### src/rtl/wt_fifo_dual_if.sv
// wt_fifo_dual_if: dual-lane write/read valid-ready bus for wt_fifo_dual
interface wt_fifo_dual_if #(
  parameter int Width = 32
);
  logic [1:0]            wr_valid_i;
  logic [1:0][Width-1:0] wr_data_i;
  logic [1:0]            wr_rdy_o;
  logic [1:0]            rd_rdy_i;
  logic [1:0]            rd_valid_o;
  logic [1:0][Width-1:0] rd_data_o;
  modport master (
    output wr_valid_i, wr_data_i, rd_rdy_i,
    input  wr_rdy_o, rd_valid_o, rd_data_o
  );
  modport slave (
    input  wr_valid_i, wr_data_i, rd_rdy_i,
    output wr_rdy_o, rd_valid_o, rd_data_o
  );
endinterface

### src/rtl/wt_fifo_dual.sv
// wt_fifo_dual: dual-lane write-through FIFO with occupancy and synchronous flush
module wt_fifo_dual #(
  parameter int Depth  = 4,
  parameter int Width  = 32,
  parameter int Bypass = 1
) (
  input  logic                   clk_i,
  input  logic                   rst_ni,
  input  logic                   flush_i,
  wt_fifo_dual_if.slave          bus,
  output logic [$clog2(Depth):0] level_o
);
  localparam int PtrW = $clog2(Depth) + 1;
  localparam int IdxW = PtrW - 1;
  localparam bit BypEn = (Bypass != 0);
  logic [PtrW-1:0]       wr_ptr_q, wr_ptr_d, rd_ptr_q, rd_ptr_d, level, nw, nr;
  logic [Width-1:0]      mem_q [Depth];
  logic [IdxW-1:0]       wi0, wi1, ri0, ri1;
  logic                  stored0, stored1, wfire0, wfire1, rfire0, rfire1;
  logic [1:0]            wr_rdy, rd_valid;
  logic [1:0][Width-1:0] rd_data;
  assign level   = wr_ptr_q - rd_ptr_q;
  assign level_o = level;
  assign wi0 = wr_ptr_q[IdxW-1:0];
  assign wi1 = wi0 + 1'b1;
  assign ri0 = rd_ptr_q[IdxW-1:0];
  assign ri1 = ri0 + 1'b1;
  assign bus.wr_rdy_o   = wr_rdy;
  assign bus.rd_valid_o = rd_valid;
  assign bus.rd_data_o  = rd_data;
  // Write acceptance looks only at registered occupancy, never at same-cycle reads
  always_comb begin
    wr_rdy = {level <= PtrW'(Depth - 2), level <= PtrW'(Depth - 1)};
    wfire0 = bus.wr_valid_i[0] & wr_rdy[0];
    wfire1 = wfire0 & bus.wr_valid_i[1] & wr_rdy[1];
    nw     = PtrW'(wfire0) + PtrW'(wfire1);
  end
  // Read view: stored entries first, then the write lanes when write-through is enabled
  always_comb begin
    stored0     = level != '0;
    stored1     = level > PtrW'(1);
    rd_valid[0] = stored0 | (BypEn & bus.wr_valid_i[0]);
    rd_valid[1] = stored1 | (BypEn & (level == '0 ? bus.wr_valid_i[1] : (level == PtrW'(1)) & bus.wr_valid_i[0]));
    rd_data[0]  = !rd_valid[0] ? '0 : stored0 ? mem_q[ri0] : bus.wr_data_i[0];
    rd_data[1]  = !rd_valid[1] ? '0 : stored1 ? mem_q[ri1] : bus.wr_data_i[level == '0 ? 1 : 0];
    rfire0      = rd_valid[0] & bus.rd_rdy_i[0];
    rfire1      = rfire0 & rd_valid[1] & bus.rd_rdy_i[1];
    nr          = PtrW'(rfire0) + PtrW'(rfire1);
  end
  // Pointer advance; flush discards every handshake of its cycle
  always_comb begin
    wr_ptr_d = flush_i ? '0 : wr_ptr_q + nw;
    rd_ptr_d = flush_i ? '0 : rd_ptr_q + nr;
  end
  // Pointer registers
  always_ff @(posedge clk_i or negedge rst_ni) begin
    if (!rst_ni) begin
      wr_ptr_q <= '0;
      rd_ptr_q <= '0;
    end else begin
      wr_ptr_q <= wr_ptr_d;
      rd_ptr_q <= rd_ptr_d;
    end
  end
  // Storage; bypassed entries are written too and retired by the read pointer
  always_ff @(posedge clk_i or negedge rst_ni) begin
    if (!rst_ni) mem_q <= '{default: '0};
    else if (!flush_i) begin
      if (wfire0) mem_q[wi0] <= bus.wr_data_i[0];
      if (wfire1) mem_q[wi1] <= bus.wr_data_i[1];
    end
  end
  a_no_lane1_alone: assert property (@(posedge clk_i) disable iff (!rst_ni)
    bus.wr_valid_i != 2'b10);
  a_hold_lane0: assert property (@(posedge clk_i) disable iff (!rst_ni)
    bus.wr_valid_i[0] && !wr_rdy[0] |=> !bus.wr_valid_i[0] || $stable(bus.wr_data_i[0]));
  a_hold_lane1: assert property (@(posedge clk_i) disable iff (!rst_ni)
    bus.wr_valid_i[1] && !wr_rdy[1] |=> !bus.wr_valid_i[1] || $stable(bus.wr_data_i[1]));
  a_level_range: assert property (@(posedge clk_i) disable iff (!rst_ni)
    level <= PtrW'(Depth));
endmodule

### src/flat_wrapper.sv
// flat-port wrapper written by rule: the top's interface ports become plain ports
module wt_fifo_dual_flat 
#(
  parameter int Depth  = 4,
  parameter int Width  = 32,
  parameter int Bypass = 1
)
  (clk_i, rst_ni, flush_i, level_o, bus_wr_valid_i, bus_wr_data_i, bus_rd_rdy_i, bus_wr_rdy_o, bus_rd_valid_o, bus_rd_data_o);
  wt_fifo_dual_if #(.Width(Width)) bus_i ();
  input  logic clk_i;
  input  logic rst_ni;
  input  logic flush_i;
  output logic [$clog2(Depth):0] level_o;
  input wire logic [$bits(bus_i.wr_valid_i)-1:0] bus_wr_valid_i;
  input wire logic [$bits(bus_i.wr_data_i)-1:0] bus_wr_data_i;
  input wire logic [$bits(bus_i.rd_rdy_i)-1:0] bus_rd_rdy_i;
  output wire logic [$bits(bus_i.wr_rdy_o)-1:0] bus_wr_rdy_o;
  output wire logic [$bits(bus_i.rd_valid_o)-1:0] bus_rd_valid_o;
  output wire logic [$bits(bus_i.rd_data_o)-1:0] bus_rd_data_o;
  assign bus_i.wr_valid_i = bus_wr_valid_i;
  assign bus_i.wr_data_i = bus_wr_data_i;
  assign bus_i.rd_rdy_i = bus_rd_rdy_i;
  assign bus_wr_rdy_o = bus_i.wr_rdy_o;
  assign bus_rd_valid_o = bus_i.rd_valid_o;
  assign bus_rd_data_o = bus_i.rd_data_o;
  wt_fifo_dual #(.Depth(Depth), .Width(Width), .Bypass(Bypass)) u_core (.clk_i(clk_i), .rst_ni(rst_ni), .flush_i(flush_i), .bus(bus_i), .level_o(level_o));
endmodule
### config.mk
export PLATFORM = asap7
export DESIGN_NAME = wt_fifo_dual_flat
export DESIGN_NICKNAME = d
export VERILOG_FILES = /design/src/rtl/wt_fifo_dual_if.sv /design/src/rtl/wt_fifo_dual.sv /design/src/flat_wrapper.sv
export SDC_FILE = /design/constraint.sdc
export NUM_CORES = 1
export LEC_CHECK = 0
export ABC_AREA = 1
export BUFFER_PORTS_ARGS = -buffer_cell BUFx2_ASAP7_75t_R
export CAP_MARGIN = 30
export CORE_ASPECT_RATIO = 0.75
export CORE_MARGIN = 1
export CORE_UTILIZATION = 46
export CORNER = WC
export DETAILED_ROUTE_END_ITERATION = 7
export PLACE_DENSITY_LB_ADDON = 0.2
export SETUP_SLACK_MARGIN = 5.0
export SLEW_MARGIN = 20
export SYNTH_ARGS = -nofsm -noshare
export SYNTH_HDL_FRONTEND = slang
export SYNTH_SLANG_ARGS = --single-unit
### constraint.sdc
# times in ps, capacitances in fF
create_clock -name clk_i -period 983 [get_ports clk_i]
set_input_delay 98.3 -clock clk_i [delete_from_list [all_inputs] [get_ports clk_i]]
set_output_delay 98.3 -clock clk_i [all_outputs]
set_load 10 [all_outputs]
; ---- Yosys cells after proc, flatten, opt, wreduce, memory -nomap -nowiden
; Cells that the tools add are included.
[classes]
reduce_logical = 4
add_sub_neg = 7
muxes = 26
eq_ne = 1
bitwise = 13
n_lt_le_gt_ge = 10
[op_table]
columns = cell, n
row1 = $mux W32, 13
row2 = $mux W128, 3
row3 = $bwmux W128, 2
row4 = $bmux W32 S2, 2
row5 = $demux W32 S2, 2
row6 = $lt A32 B3 Y1 const B, 1
row7 = $ge A3 B3 Y1 const B, 4
row8 = $not A2 Y3, 4
row9 = $and A1 B1 Y1, 7
row10 = $add A3 B3 Y3, 2
row11 = $le A3 B2 Y1 const B, 2
row12 = $lt A3 B1 Y1 const B, 2
row13 = $mux W3, 2
row14 = $add A1 B1 Y2, 2
row15 = $add A2 B1 Y2 const B, 2
row16 = $eq A3 B1 Y1 const B, 1
row17 = $gt A3 B1 Y1 const B, 1
row18 = $logic_not A3 Y1, 1
row19 = $reduce_bool A3 Y1, 1
row20 = $sub A3 B3 Y3, 1
row21 = $logic_and A1 B1 Y1, 2
row22 = $mux W1, 2
row23 = $or A1 B1 Y1, 2
[totals]
output_inout_bits = 71
inputBits = 71
register_bits = 134

; ---- Logic depth before layout (Yosys ltp)
; Gate-level depths: netlist of run 1.
[depth]
depth_word = 10
depth_mapped = 16

; ---- Least setup slack after synthesis of run 1
; No wires, ideal clock.
[synth_path]
path_kind = register to output
from = reg u_core.rd_ptr_q[0]
to = out bus_rd_data_o[62]
stages_incl_launch_ff = 17
slack_ps = -72.5
t_arrival_ps = 957.2
path_cell_list = DFFASRHQNx1 -> BUFx2 -> INVx1 -> BUFx2 -> BUFx2 -> NAND2x1 -> FAx1 -> BUFx2 -> INVx1 -> NOR2x1 -> OAI21x1 -> NOR2x1 -> NOR2x1 -> INVx1 -> BUFx2 -> OA211x2 -> BUFx2
[synth_between]
elab_cells_between_ends = 18
cone_classes = add/sub (2) / order compare (1) / eq/ne (1) / mux (10) / bitwise (3) / reduce/logical (1)
[synth_rtl]
columns = element, line_no
row1 = start: declaration, wt_fifo_dual.sv:16  ; logic [PtrW-1:0] wr_ptr_q, wr_ptr_d, rd_ptr_q, rd_ptr_d, level, nw, nr;
row2 = start signal: assignment, wt_fifo_dual.sv:62  ; rd_ptr_q <= rd_ptr_d;
row3 = $sub A3 B3 Y3 (*), wt_fifo_dual.sv:22  ; assign level = wr_ptr_q - rd_ptr_q;
row4 = named net level_o[1], flat_wrapper.sv:13  ; output logic [$clog2(Depth):0] level_o;
row5 = $eq A3 B1 Y1, wt_fifo_dual.sv:43  ; rd_valid[1] = stored1 | (BypEn & (level == '0 ? bus.wr_valid_i[1] : (level == PtrW'(1)) & bus.wr_valid_i[0]));
row6 = $and A1 B1 Y1, wt_fifo_dual.sv:43
row7 = $mux W1, wt_fifo_dual.sv:43
row8 = $or A1 B1 Y1 (*), wt_fifo_dual.sv:43
row9 = named net bus_rd_valid_o[1], flat_wrapper.sv:18  ; output wire logic [$bits(bus_i.rd_valid_o)-1:0] bus_rd_valid_o;
row10 = $mux W32 (*), wt_fifo_dual.sv:45  ; rd_data[1] = !rd_valid[1] ? '0 : stored1 ? mem_q[ri1] : bus.wr_data_i[level == '0 ? 1 : 0];
row11 = end: declaration, flat_wrapper.sv:19  ; output wire logic [$bits(bus_i.rd_data_o)-1:0] bus_rd_data_o;
; The timed path passes the listed nets; every way through them passes the cells marked *. The select of a mux whose other input is x is not followed.

; ---- Worst setup path in the final report of run 1
[layout_path]
from = reg u_core.wr_ptr_q[1]
to = out bus_rd_data_o[54]
[layout_between]
elab_chain_cells = 8
elab_cells_between_ends = 13
cone_classes = add/sub (1) / order compare (1) / eq/ne (1) / mux (7) / bitwise (2) / reduce/logical (1)
[layout_rtl]
columns = element, line_no
row1 = start: declaration, wt_fifo_dual.sv:16
row2 = start signal: assignment, wt_fifo_dual.sv:61  ; wr_ptr_q <= wr_ptr_d;
row3 = $sub A3 B3 Y3 (*), wt_fifo_dual.sv:22
row4 = $logic_not A3 Y1, "wt_fifo_dual.sv:43, wt_fifo_dual.sv:45"
row5 = $mux W1, wt_fifo_dual.sv:45
row6 = $mux W32 (4 in series), wt_fifo_dual.sv:45
row7 = $mux W32 (*), wt_fifo_dual.sv:45
; Mark *: on every way between the ends. The rest lies on a longest branch, timed or not. The select of a mux whose other input is x is not followed.

==> metrics, run 1 <==
worst skew pair latency 115 ps; RSZ-0062 raised after global routing no; largest area contributor in the netlist DFFASRHQNx1; TritonRoute pass-1 iters 4; asr flop ratio synth 100%; Root Buffer BUFx8; Hold Vio Cnt, Final 0; Yosys top cell area share 29.0%; die height 18.9 µm; Residual DRC 0; first-pass GRT wire length 7.62 mm; Max clock buf depth 2; GR Overflow Total 0; number of setup buffers added after CTS 0; Die Wd 24.5 µm; H-tree level count 4; share of cells above drive strength 1 26.9%; setup violators final 0; total detailed-routing wirelength 5.19 mm; Ant. Diodes 0; Ports 142; max_cap viols 0; vias in the first global route 12700; TritonCTS clock tree built; vias 14900; CTS sink count 134; Hold Crit Class in2async; Post-Syn Instances 1458; GRT Total Usage 13.4%; final count of pins violating max slew 0; Worst Tran Pin Value 248 ps; min Tclk post-route 952 ps; data arrival time of the critical path 853 ps; relative slew slack 22.6%; Mean Syn Cell Area 0.120 µm²; FP Rows 62; Layout area overhead 11.6%; largest net degree at the start of global routing 78; final layout net count 1734; GP Congestion 0.578; worst-path maximum fanout 25; Netlist Area Pre-Place 175 µm²; number of buffers created by CTS 17; most common flop cell mapped by yosys DFFASRHQNx1; critical path type reg2out; Antenna Nets Post-Route 0; full die area 464 µm²; Max Clk Rate 1050 MHz; fin crit share 96.8%; most common cell in the netlist INVx1; Detail Placement HPWL 3.36 mm; Synth warnings 1; routed len/inst 2.89 µm; top post-synthesis cells by count INVx1 (209), OAI21x1 (165), DFFASRHQNx1 (134); Reg clk slew, reported paths 18 ps; vias per cell 8.30; core box area 377 µm²; Required @ worst endpoint 885 ps; clk_skew 8.93 ps; setup TNS 0 ps; status completed; Yosys reg bits 134; Final Core Density 51.9%; CP startpoint kind flop; DRT iter0 DRCs 234; CP Capture Type primary output; starting density of the core 46.5%; dominant cells by area after synthesis DFFASRHQNx1 (29%), OAI21x1 (11%), AOI21x1 (8.6%); post-synthesis sequential area ratio 29.0%; Yosys cell types 33; number of port buffers 141
==> state kept, by name, indices dropped and copies added (netlist names) <==
| register | flops |
|---|---|
| u_core.rd_ptr_q | 3 |
| u_core.mem_q | 128 |
| u_core.wr_ptr_q | 3 |
==> logic make-up (layout without fill, tap and decap cells) <==
logic type               after synthesis  after routing  synth area share (%)
flip-flops                           134            134                  29.0
AO/OA/AOI/OAI                        598            598                  38.7
adder cells (fa/ha/maj)                1              1                 0.116
buffers and inverters                350            432                  12.2
other                                  1            134                0.0249
XOR/XNOR                               5              5                 0.466
AND/OR/NAND/NOR                      369            369                  19.5
==> cell usage in the layout (no fill, tap or decap), types with 77 or more instances in the layout <==
cell type / count
NAND2x1: 115
TIEHIx1: 134
BUFx2: 166
OAI21x1: 165
OA21x2: 80
AO21x1: 77
INVx1: 203
AOI21x1: 129
DFFASRHQNx1: 134
NOR2x1: 108
==> path summary, 6_finish.rpt <==
kind,end,startpoint,cells after the start,slack (ps)
setup / recovery,bus_rd_data_o[54],u_core.wr_ptr_q[1],10,31
hold / removal,u_core.mem_q[30],rst_ni,2,15
setup reg to reg,u_core.mem_q[121],u_core.wr_ptr_q[1],10,159
hold reg to reg,u_core.mem_q[27],u_core.mem_q[27],1,88
max in group asynchronous,u_core.mem_q[60],rst_ni,5,736
min in group clk_i,u_core.mem_q[34],bus_wr_data_i[2],3,22
==> area by class of cell <==
cell class,count,area (µm²)
clock buffer,29,6.91
inverter,211,9.42
clock inverter,1,0.0729
tie,134,5.86
fill,2128,181
tap,124,3.62
sequential,134,50.8
multi-input combinational,973,103
timing repair buffer,191,16.0
==> per-layer routing <==
layer | track usage [%] | vias to the layer above | wire, µm
M7 | 0 | - | 0
M5 | 2.38 | 0 | 121
M1 | - | 5144 | -
M2 | 34.0 | 8329 | 1930
M3 | 25.3 | 1310 | 2370
M4 | 3.81 | 126 | 766
M6 | 0 | 0 | 0
==> critical path, stage by stage, from the launching register on <==
cell	delay (ps)
DFFASRHQNx1	133
INVx1	60
FAx1	137
BUFx5	84
NAND2x1	24
AOI21x1	35
BUFx3	78
NOR2x1	32
AO21x1	37
OA211x2	48
BUFx2	57
==> through the flow <==
step | cells | hold slack (ps) | worst slack, ps | area, µm²
detailed placement | 1759 | 87.4 | 105 | 187
global route | 1797 | 9.65 | 6.43 | 196
CTS | 1789 | 13.7 | 22.2 | 194
floorplan | 1591 | 70.1 | 7.35 | 181
finish | 1797 | 14.5 | 31.3 | 196
global placement | 1757 | 86.8 | 122 | 187
==> repair_timing <==
item,in CTS,in global routing
hold buffers,0,1
gates resized for setup,3,4
setup endpoints to repair,7,17
cloned,0,0
hold endpoints to repair,0,23
Power of run 1 is not shown: default switching activity piles up to over one toggle a cycle in this logic, so the estimate is an artifact.
==> inputs of run 2 (changes only) <==
Settings changed: ABC_AREA 1 to unset.
==> metrics, run 2 <==
share of cells above drive strength 1 30.7% (was 26.9%); Detail Placement HPWL 2.80 mm (was 3.36 mm); CP startpoint kind flop (unchanged); Ant. Diodes 0 (unchanged); status completed (unchanged); setup violators final 0 (unchanged); fin crit share 97.1% (was 96.8%); most common flop cell mapped by yosys DFFASRHQNx1 (unchanged); die height 18.2 µm (was 18.9 µm); H-tree level count 4 (unchanged); CTS sink count 134 (unchanged); Placement Cell Area 167 µm² (was 187 µm²); min Tclk post-route 954 ps (was 952 ps); core box area 344 µm² (was 377 µm²); r2r worst-path depth 9 (was 10); hold_buf cts 0 (unchanged); Final Cell Area 176 µm² (was 196 µm²); Placed Instances 1417 (was 1759); final count of pins violating max slew 0 (unchanged); routed len/inst 3.14 µm (was 2.89 µm); Yosys top cell area share 31.4% (was 29.0%); GP Congestion 0.581 (was 0.578); GR Overflow Total 0 (unchanged); full die area 432 µm² (was 464 µm²); Ports 142 (unchanged); largest area contributor in the netlist DFFASRHQNx1 (unchanged); Netlist Area Pre-Place 162 µm² (was 175 µm²); most flop-heavy register u_core.mem_q (unchanged); largest net degree at the start of global routing 68 (was 78); Hold Vio Cnt, Final 0 (unchanged); Layout area overhead 8.42% (was 11.6%); TritonRoute pass-1 iters 4 (unchanged); Max Clk Rate 1050 MHz (about the same); Post-Layout Cell Count 1452 (was 1797); data arrival time of the critical path 856 ps (was 853 ps); worst-path maximum fanout 66 (was 25); Hold Crit Class in2async (unchanged); setup TNS 0 ps (unchanged); dominant cells by area after synthesis DFFASRHQNx1 (31%), AOI22x1 (8.6%), OA211x2 (7.2%) (was DFFASRHQNx1 (29%), OAI21x1 (11%), AOI21x1 (8.6%)); Worst Tran Pin Value 238 ps (was 248 ps); relative slew slack 25.6% (was 22.6%); vias 13300 (was 14900); Residual DRC 0 (unchanged); Synth warnings 1 (unchanged); number of port buffers 141 (unchanged); GRT Total Usage 12.5% (was 13.4%); post-place setup slack 142 ps (was 105 ps); most frequent cells in the layout BUFx2 (152), DFFASRHQNx1 (134), TIEHIx1 (134) (was INVx1 (203), BUFx2 (166), OAI21x1 (165)); Yosys reg bits 134 (unchanged); biggest registers after layout u_core.mem_q (128), u_core.rd_ptr_q (3), u_core.wr_ptr_q (3) (unchanged); top post-synthesis cells by count DFFASRHQNx1 (134), BUFx2 (129), OA211x2 (100) (was INVx1 (209), OAI21x1 (165), DFFASRHQNx1 (134)); Post-Syn Instances 1172 (was 1458); max reg flops 128 (unchanged); max_cap viols 0 (unchanged); asr flop ratio synth 100% (unchanged); Antenna Nets Post-Route 0 (unchanged); post-synthesis sequential area ratio 31.4% (was 29.0%); total detailed-routing wirelength 4.56 mm (was 5.19 mm); RSZ-0062 raised after global routing no (unchanged); starting density of the core 47.0% (was 46.5%); clk_skew 8.80 ps (was 8.93 ps); worst skew pair latency 114 ps (was 115 ps); vias per cell 9.18 (was 8.30); vias in the first global route 11600 (was 12700); Root Buffer BUFx8 (unchanged); first-pass GRT wire length 6.81 mm (was 7.62 mm); Reg clk slew, reported paths 18 ps (about the same); number of buffers created by CTS 17 (unchanged); TritonCTS clock tree built (unchanged); CP Capture Type primary output (unchanged); final worst setup slack 28.8 ps (was 31.3 ps); Mean Syn Cell Area 0.138 µm² (was 0.120 µm²); final layout net count 1393 (was 1734); FP Rows 59 (was 62); Required @ worst endpoint 885 ps (about the same); Yosys cell types 38 (was 33); critical path type reg2out (unchanged); Max clock buf depth 2 (unchanged); Die Wd 23.7 µm (was 24.5 µm); most common cell in the netlist DFFASRHQNx1 (was INVx1); commonest non-fill, non-tap cell in the layout BUFx2 (was INVx1); DRT iter0 DRCs 474 (was 234)
[run 2: cell families (layout without fill, tap and decap cells)]
kind of cell | count (synthesis) | after routing | synth area share, %
DFF | 134 | 134 | 31.4
buffers and inverters | 273 | 302 | 13.4
AOI/OAI and AO/OA | 564 | 564 | 43.7
other | 1 | 134 | 0.0270
xor gates and xnor gates | 4 | 4 | 0.405
and+or+nand+nor | 195 | 195 | 11.0
adders and majority gates | 1 | 1 | 0.126
[run 2: what timing repair did]
item	4_1_cts	5_1_grt
setup buffers	0	1
hold endpoints to repair	0	0
setup endpoints to repair	0	40
gates resized for setup	0	3
[run 2: area by class of cell]
type                            count  area [µm²]
Multi-Input combinational cell    764        89.4
Clock inverter                      8       0.919
Tap cell                          118        3.44
Inverter                           91        4.18
Sequential cell                   134        50.8
Timing Repair Buffer              179        14.3
Fill cell                        1788         169
Clock buffer                       24        6.59
Tie cell                          134        5.86
[run 2: worst max-delay path, stage by stage, from the launching register on]
cell	delay, ps
DFFASRHQNx1	106
BUFx5	103
INVx4	141
BUFx5	113
NAND2x1	22
OA211x2	59
AO221x1	48
OA211x2	54
BUFx2	56
[run 2: routing by layer]
layer / global-route usage, % / up-vias / wire, µm
M6: 0 / 0 / 0
M7: 0 / - / 0
M1: - / 4512 / -
M5: 1.99 / 0 / 91
M4: 4.06 / 124 / 679
M3: 23.3 / 1232 / 2100
M2: 32.0 / 7460 / 1690
[run 2: worst paths after layout]
kind | start | to | slack (ps)
worst max-delay path | u_core.rd_ptr_q[1] | bus_rd_data_o[38] | 29
worst min-delay path | rst_ni | u_core.mem_q[33] | 10
worst max register to register | u_core.wr_ptr_q[1] | u_core.mem_q[113] | 229
worst min register to register | u_core.mem_q[65] | u_core.mem_q[65] | 80
max in group asynchronous | rst_ni | u_core.rd_ptr_q[0] | 769
min in group clk_i | bus_wr_data_i[37] | u_core.mem_q[37] | 24
[run 2: per-stage QoR]
step	utilization [%]	hold slack, ps
global placement	48.6	79.9
finish	51.0	10.3
CTS	50.8	12.9
global route	51.0	10.8
detailed placement	48.6	81.0
floorplan	-	70.1
Power of run 2 is left out for the same reason.
==> inputs of run 3 (changes only) <==
Clock period 983 ps to 775 ps, I/O delays scaled along.
==> metrics, run 3 (synthesis results as in run 2) <==
Ports 142 (unchanged); routed len/inst 3.12 µm (was 3.14 µm); largest net degree at the start of global routing 89 (was 68); vias per cell 9.10 (was 9.18); vias 13500 (was 13300); HP Start bus_wr_data_i[39]; number of port buffers 141 (unchanged); reg2reg setup slack 72 ps (was 229 ps); CTS sink count 134 (unchanged); post-place setup slack 50.6 ps (was 142 ps); worst-path maximum fanout 9 (was 66); H-tree level count 4 (unchanged); Die Wd 23.7 µm (unchanged); fill count 1769 (was 1788); sum of buffers and inverters on the critical path 5 (was 4); number of buffers created by CTS 17 (unchanged); Root Buffer BUFx8 (unchanged); Worst Hold Path Cells 3; first-pass GRT wire length 6.84 mm (was 6.81 mm); reg2reg end u_core.mem_q[116] (was u_core.mem_q[113]); status completed (unchanged); GRT Total Usage 12.6% (was 12.5%); setup violators final 0 (unchanged); starting density of the core 47.0% (unchanged); Multi-input gate area 90.0 µm² (was 89.4 µm²); Worst Hold End u_core.mem_q[39]; max reg flops 128 (unchanged); GP Congestion 0.581 (about the same); register area 50.8 µm² (unchanged); data arrival time of the critical path 684 ps (was 856 ps); Layout area overhead 12.1% (was 8.42%); Ant. Diodes 0 (unchanged); Detail Placement HPWL 2.89 mm (was 2.80 mm); GR Overflow Total 0 (unchanged); most flop-heavy register u_core.mem_q (unchanged); r2r worst-path depth 11 (was 9); Required @ worst endpoint 698 ps (was 885 ps); CP startpoint kind flop (unchanged); Reg clk slew, reported paths 19 ps (was 18 ps); relative slew slack 16.1% (was 25.6%); min Tclk post-route 762 ps; biggest registers after layout u_core.mem_q (128), u_core.rd_ptr_q (3), u_core.wr_ptr_q (3) (unchanged); clk_skew 7.54 ps (was 8.80 ps); CP peak stage delay 107 ps (was 141 ps); Max Clk Rate 1310 MHz; crit-path leading delay family buffers and inverters (unchanged); core box area 344 µm² (unchanged); Hold Vio Cnt, Final 0 (unchanged); max_cap viols 0 (unchanged); vias in the first global route 11500 (was 11600); Worst R2R Start u_core.rd_ptr_q[0] (was u_core.wr_ptr_q[1]); final count of pins violating max slew 0 (unchanged); worst skew pair latency 112 ps (was 114 ps); Residual DRC 0 (unchanged); TritonRoute pass-1 iters 4 (unchanged); CP cell instances INVx3, NAND2x2, FAx1, XNOR2x1, XNOR2x2, INVx6, AND4x2, BUFx6f, INVx6, OA211x2, BUFx6f (was BUFx5, INVx4, BUFx5, NAND2x1, OA211x2, AO221x1, OA211x2, BUFx2); FP Rows 59 (unchanged); CP Launch Point u_core.rd_ptr_q[0] (was u_core.rd_ptr_q[1]); full die area 432 µm² (unchanged); final worst setup slack 13.4 ps (was 28.8 ps); Antenna Nets Post-Route 0 (unchanged); CP Capture Type primary output (unchanged); total detailed-routing wirelength 4.62 mm (was 4.56 mm); DRT iter0 DRCs 539 (was 474); Worst Tran Pin Value 269 ps (was 238 ps); critical path type reg2out (unchanged); die height 18.2 µm (unchanged); RSZ-0062 raised after global routing yes (was no); final layout net count 1423 (was 1393); fin crit share 98.3%; CP max stage cell DFFASRHQNx1 (was INVx4); most frequent cells in the layout DFFASRHQNx1 (134), TIEHIx1 (134), BUFx2 (128) (was BUFx2 (152), DFFASRHQNx1 (134), TIEHIx1 (134)); share of cells above drive strength 1 34.4% (was 30.7%); TritonCTS clock tree built (unchanged); Max clock buf depth 2 (unchanged); Hold Crit Class in2reg (was in2async)
[run 3: how the worst max path moves through the flow]
stage	endpoint	slack, ps	cells after the start
finish	bus_rd_data_o[63]	13	11
global route	bus_rd_data_o[63]	-6	11
CTS	bus_rd_data_o[59]	1	10
detailed placement	bus_rd_data_o[52]	51	8
global placement	bus_rd_data_o[35]	61	8
floorplan	bus_rd_data_o[55]	4	14
[run 3: metrics by stage]
stage / utilization, % / cells / area, µm² / hold slack, ps / TNS, ps
final: 52.8 / 1479 / 182 / 3.79 / 0
after global routing: 52.8 / 1479 / 182 / 0.496 / -41.6
after CTS: 51.7 / 1473 / 178 / 0.724 / 0
after detailed placement: 49.2 / 1433 / 169 / 81.1 / 0
after global placement: 49.2 / 1433 / 169 / 80.1 / 0
after floorplan: - / 1305 / 168 / 49.3 / 0
[run 3: worst min-delay path: cells and delay by family]
| kind | cells | cell delay, ps |
|---|---|---|
| AO/OA/AOI/OAI | 2 | 32 |
| buffers and inverters | 1 | 29 |
[run 3: final cells by class]
| class | count | area share (%) |
|---|---|---|
| clock inverter | 5 | 0.241 |
| timing repair buffer | 205 | 10.9 |
| tap | 118 | 1.90 |
| sequential | 134 | 28.0 |
| tie | 134 | 3.23 |
| multi-input combinational | 764 | 49.6 |
| clock buffer | 24 | 3.61 |
| inverter | 91 | 2.35 |
| timing repair inverter | 4 | 0.217 |
[run 3: what timing repair did]
| item | CTS | global route |
|---|---|---|
| setup buffers | 7 | 0 |
| pin swaps | 3 | 10 |
| hold buffers | 1 | 1 |
| hold endpoints to repair | 1 | 22 |
| endpoints found under the setup margin | 65 | 57 |
| gates cloned | 3 | 1 |
| gates resized for setup | 48 | 85 |
[run 3: metal layers]
metal | share of wire, % | GRT usage (%) | routed length, µm | vias up
M5 | 2.3 | 2.42 | 107 | 2
M1 | - | - | - | 4569
M6 | 0 | 0 | 0 | 0
M3 | 46 | 23.5 | 2120 | 1125
M4 | 14 | 3.84 | 625 | 118
M2 | 38 | 32.0 | 1760 | 7651
M7 | 0 | 0 | 0 | -
Power of run 3 is left out for the same reason.
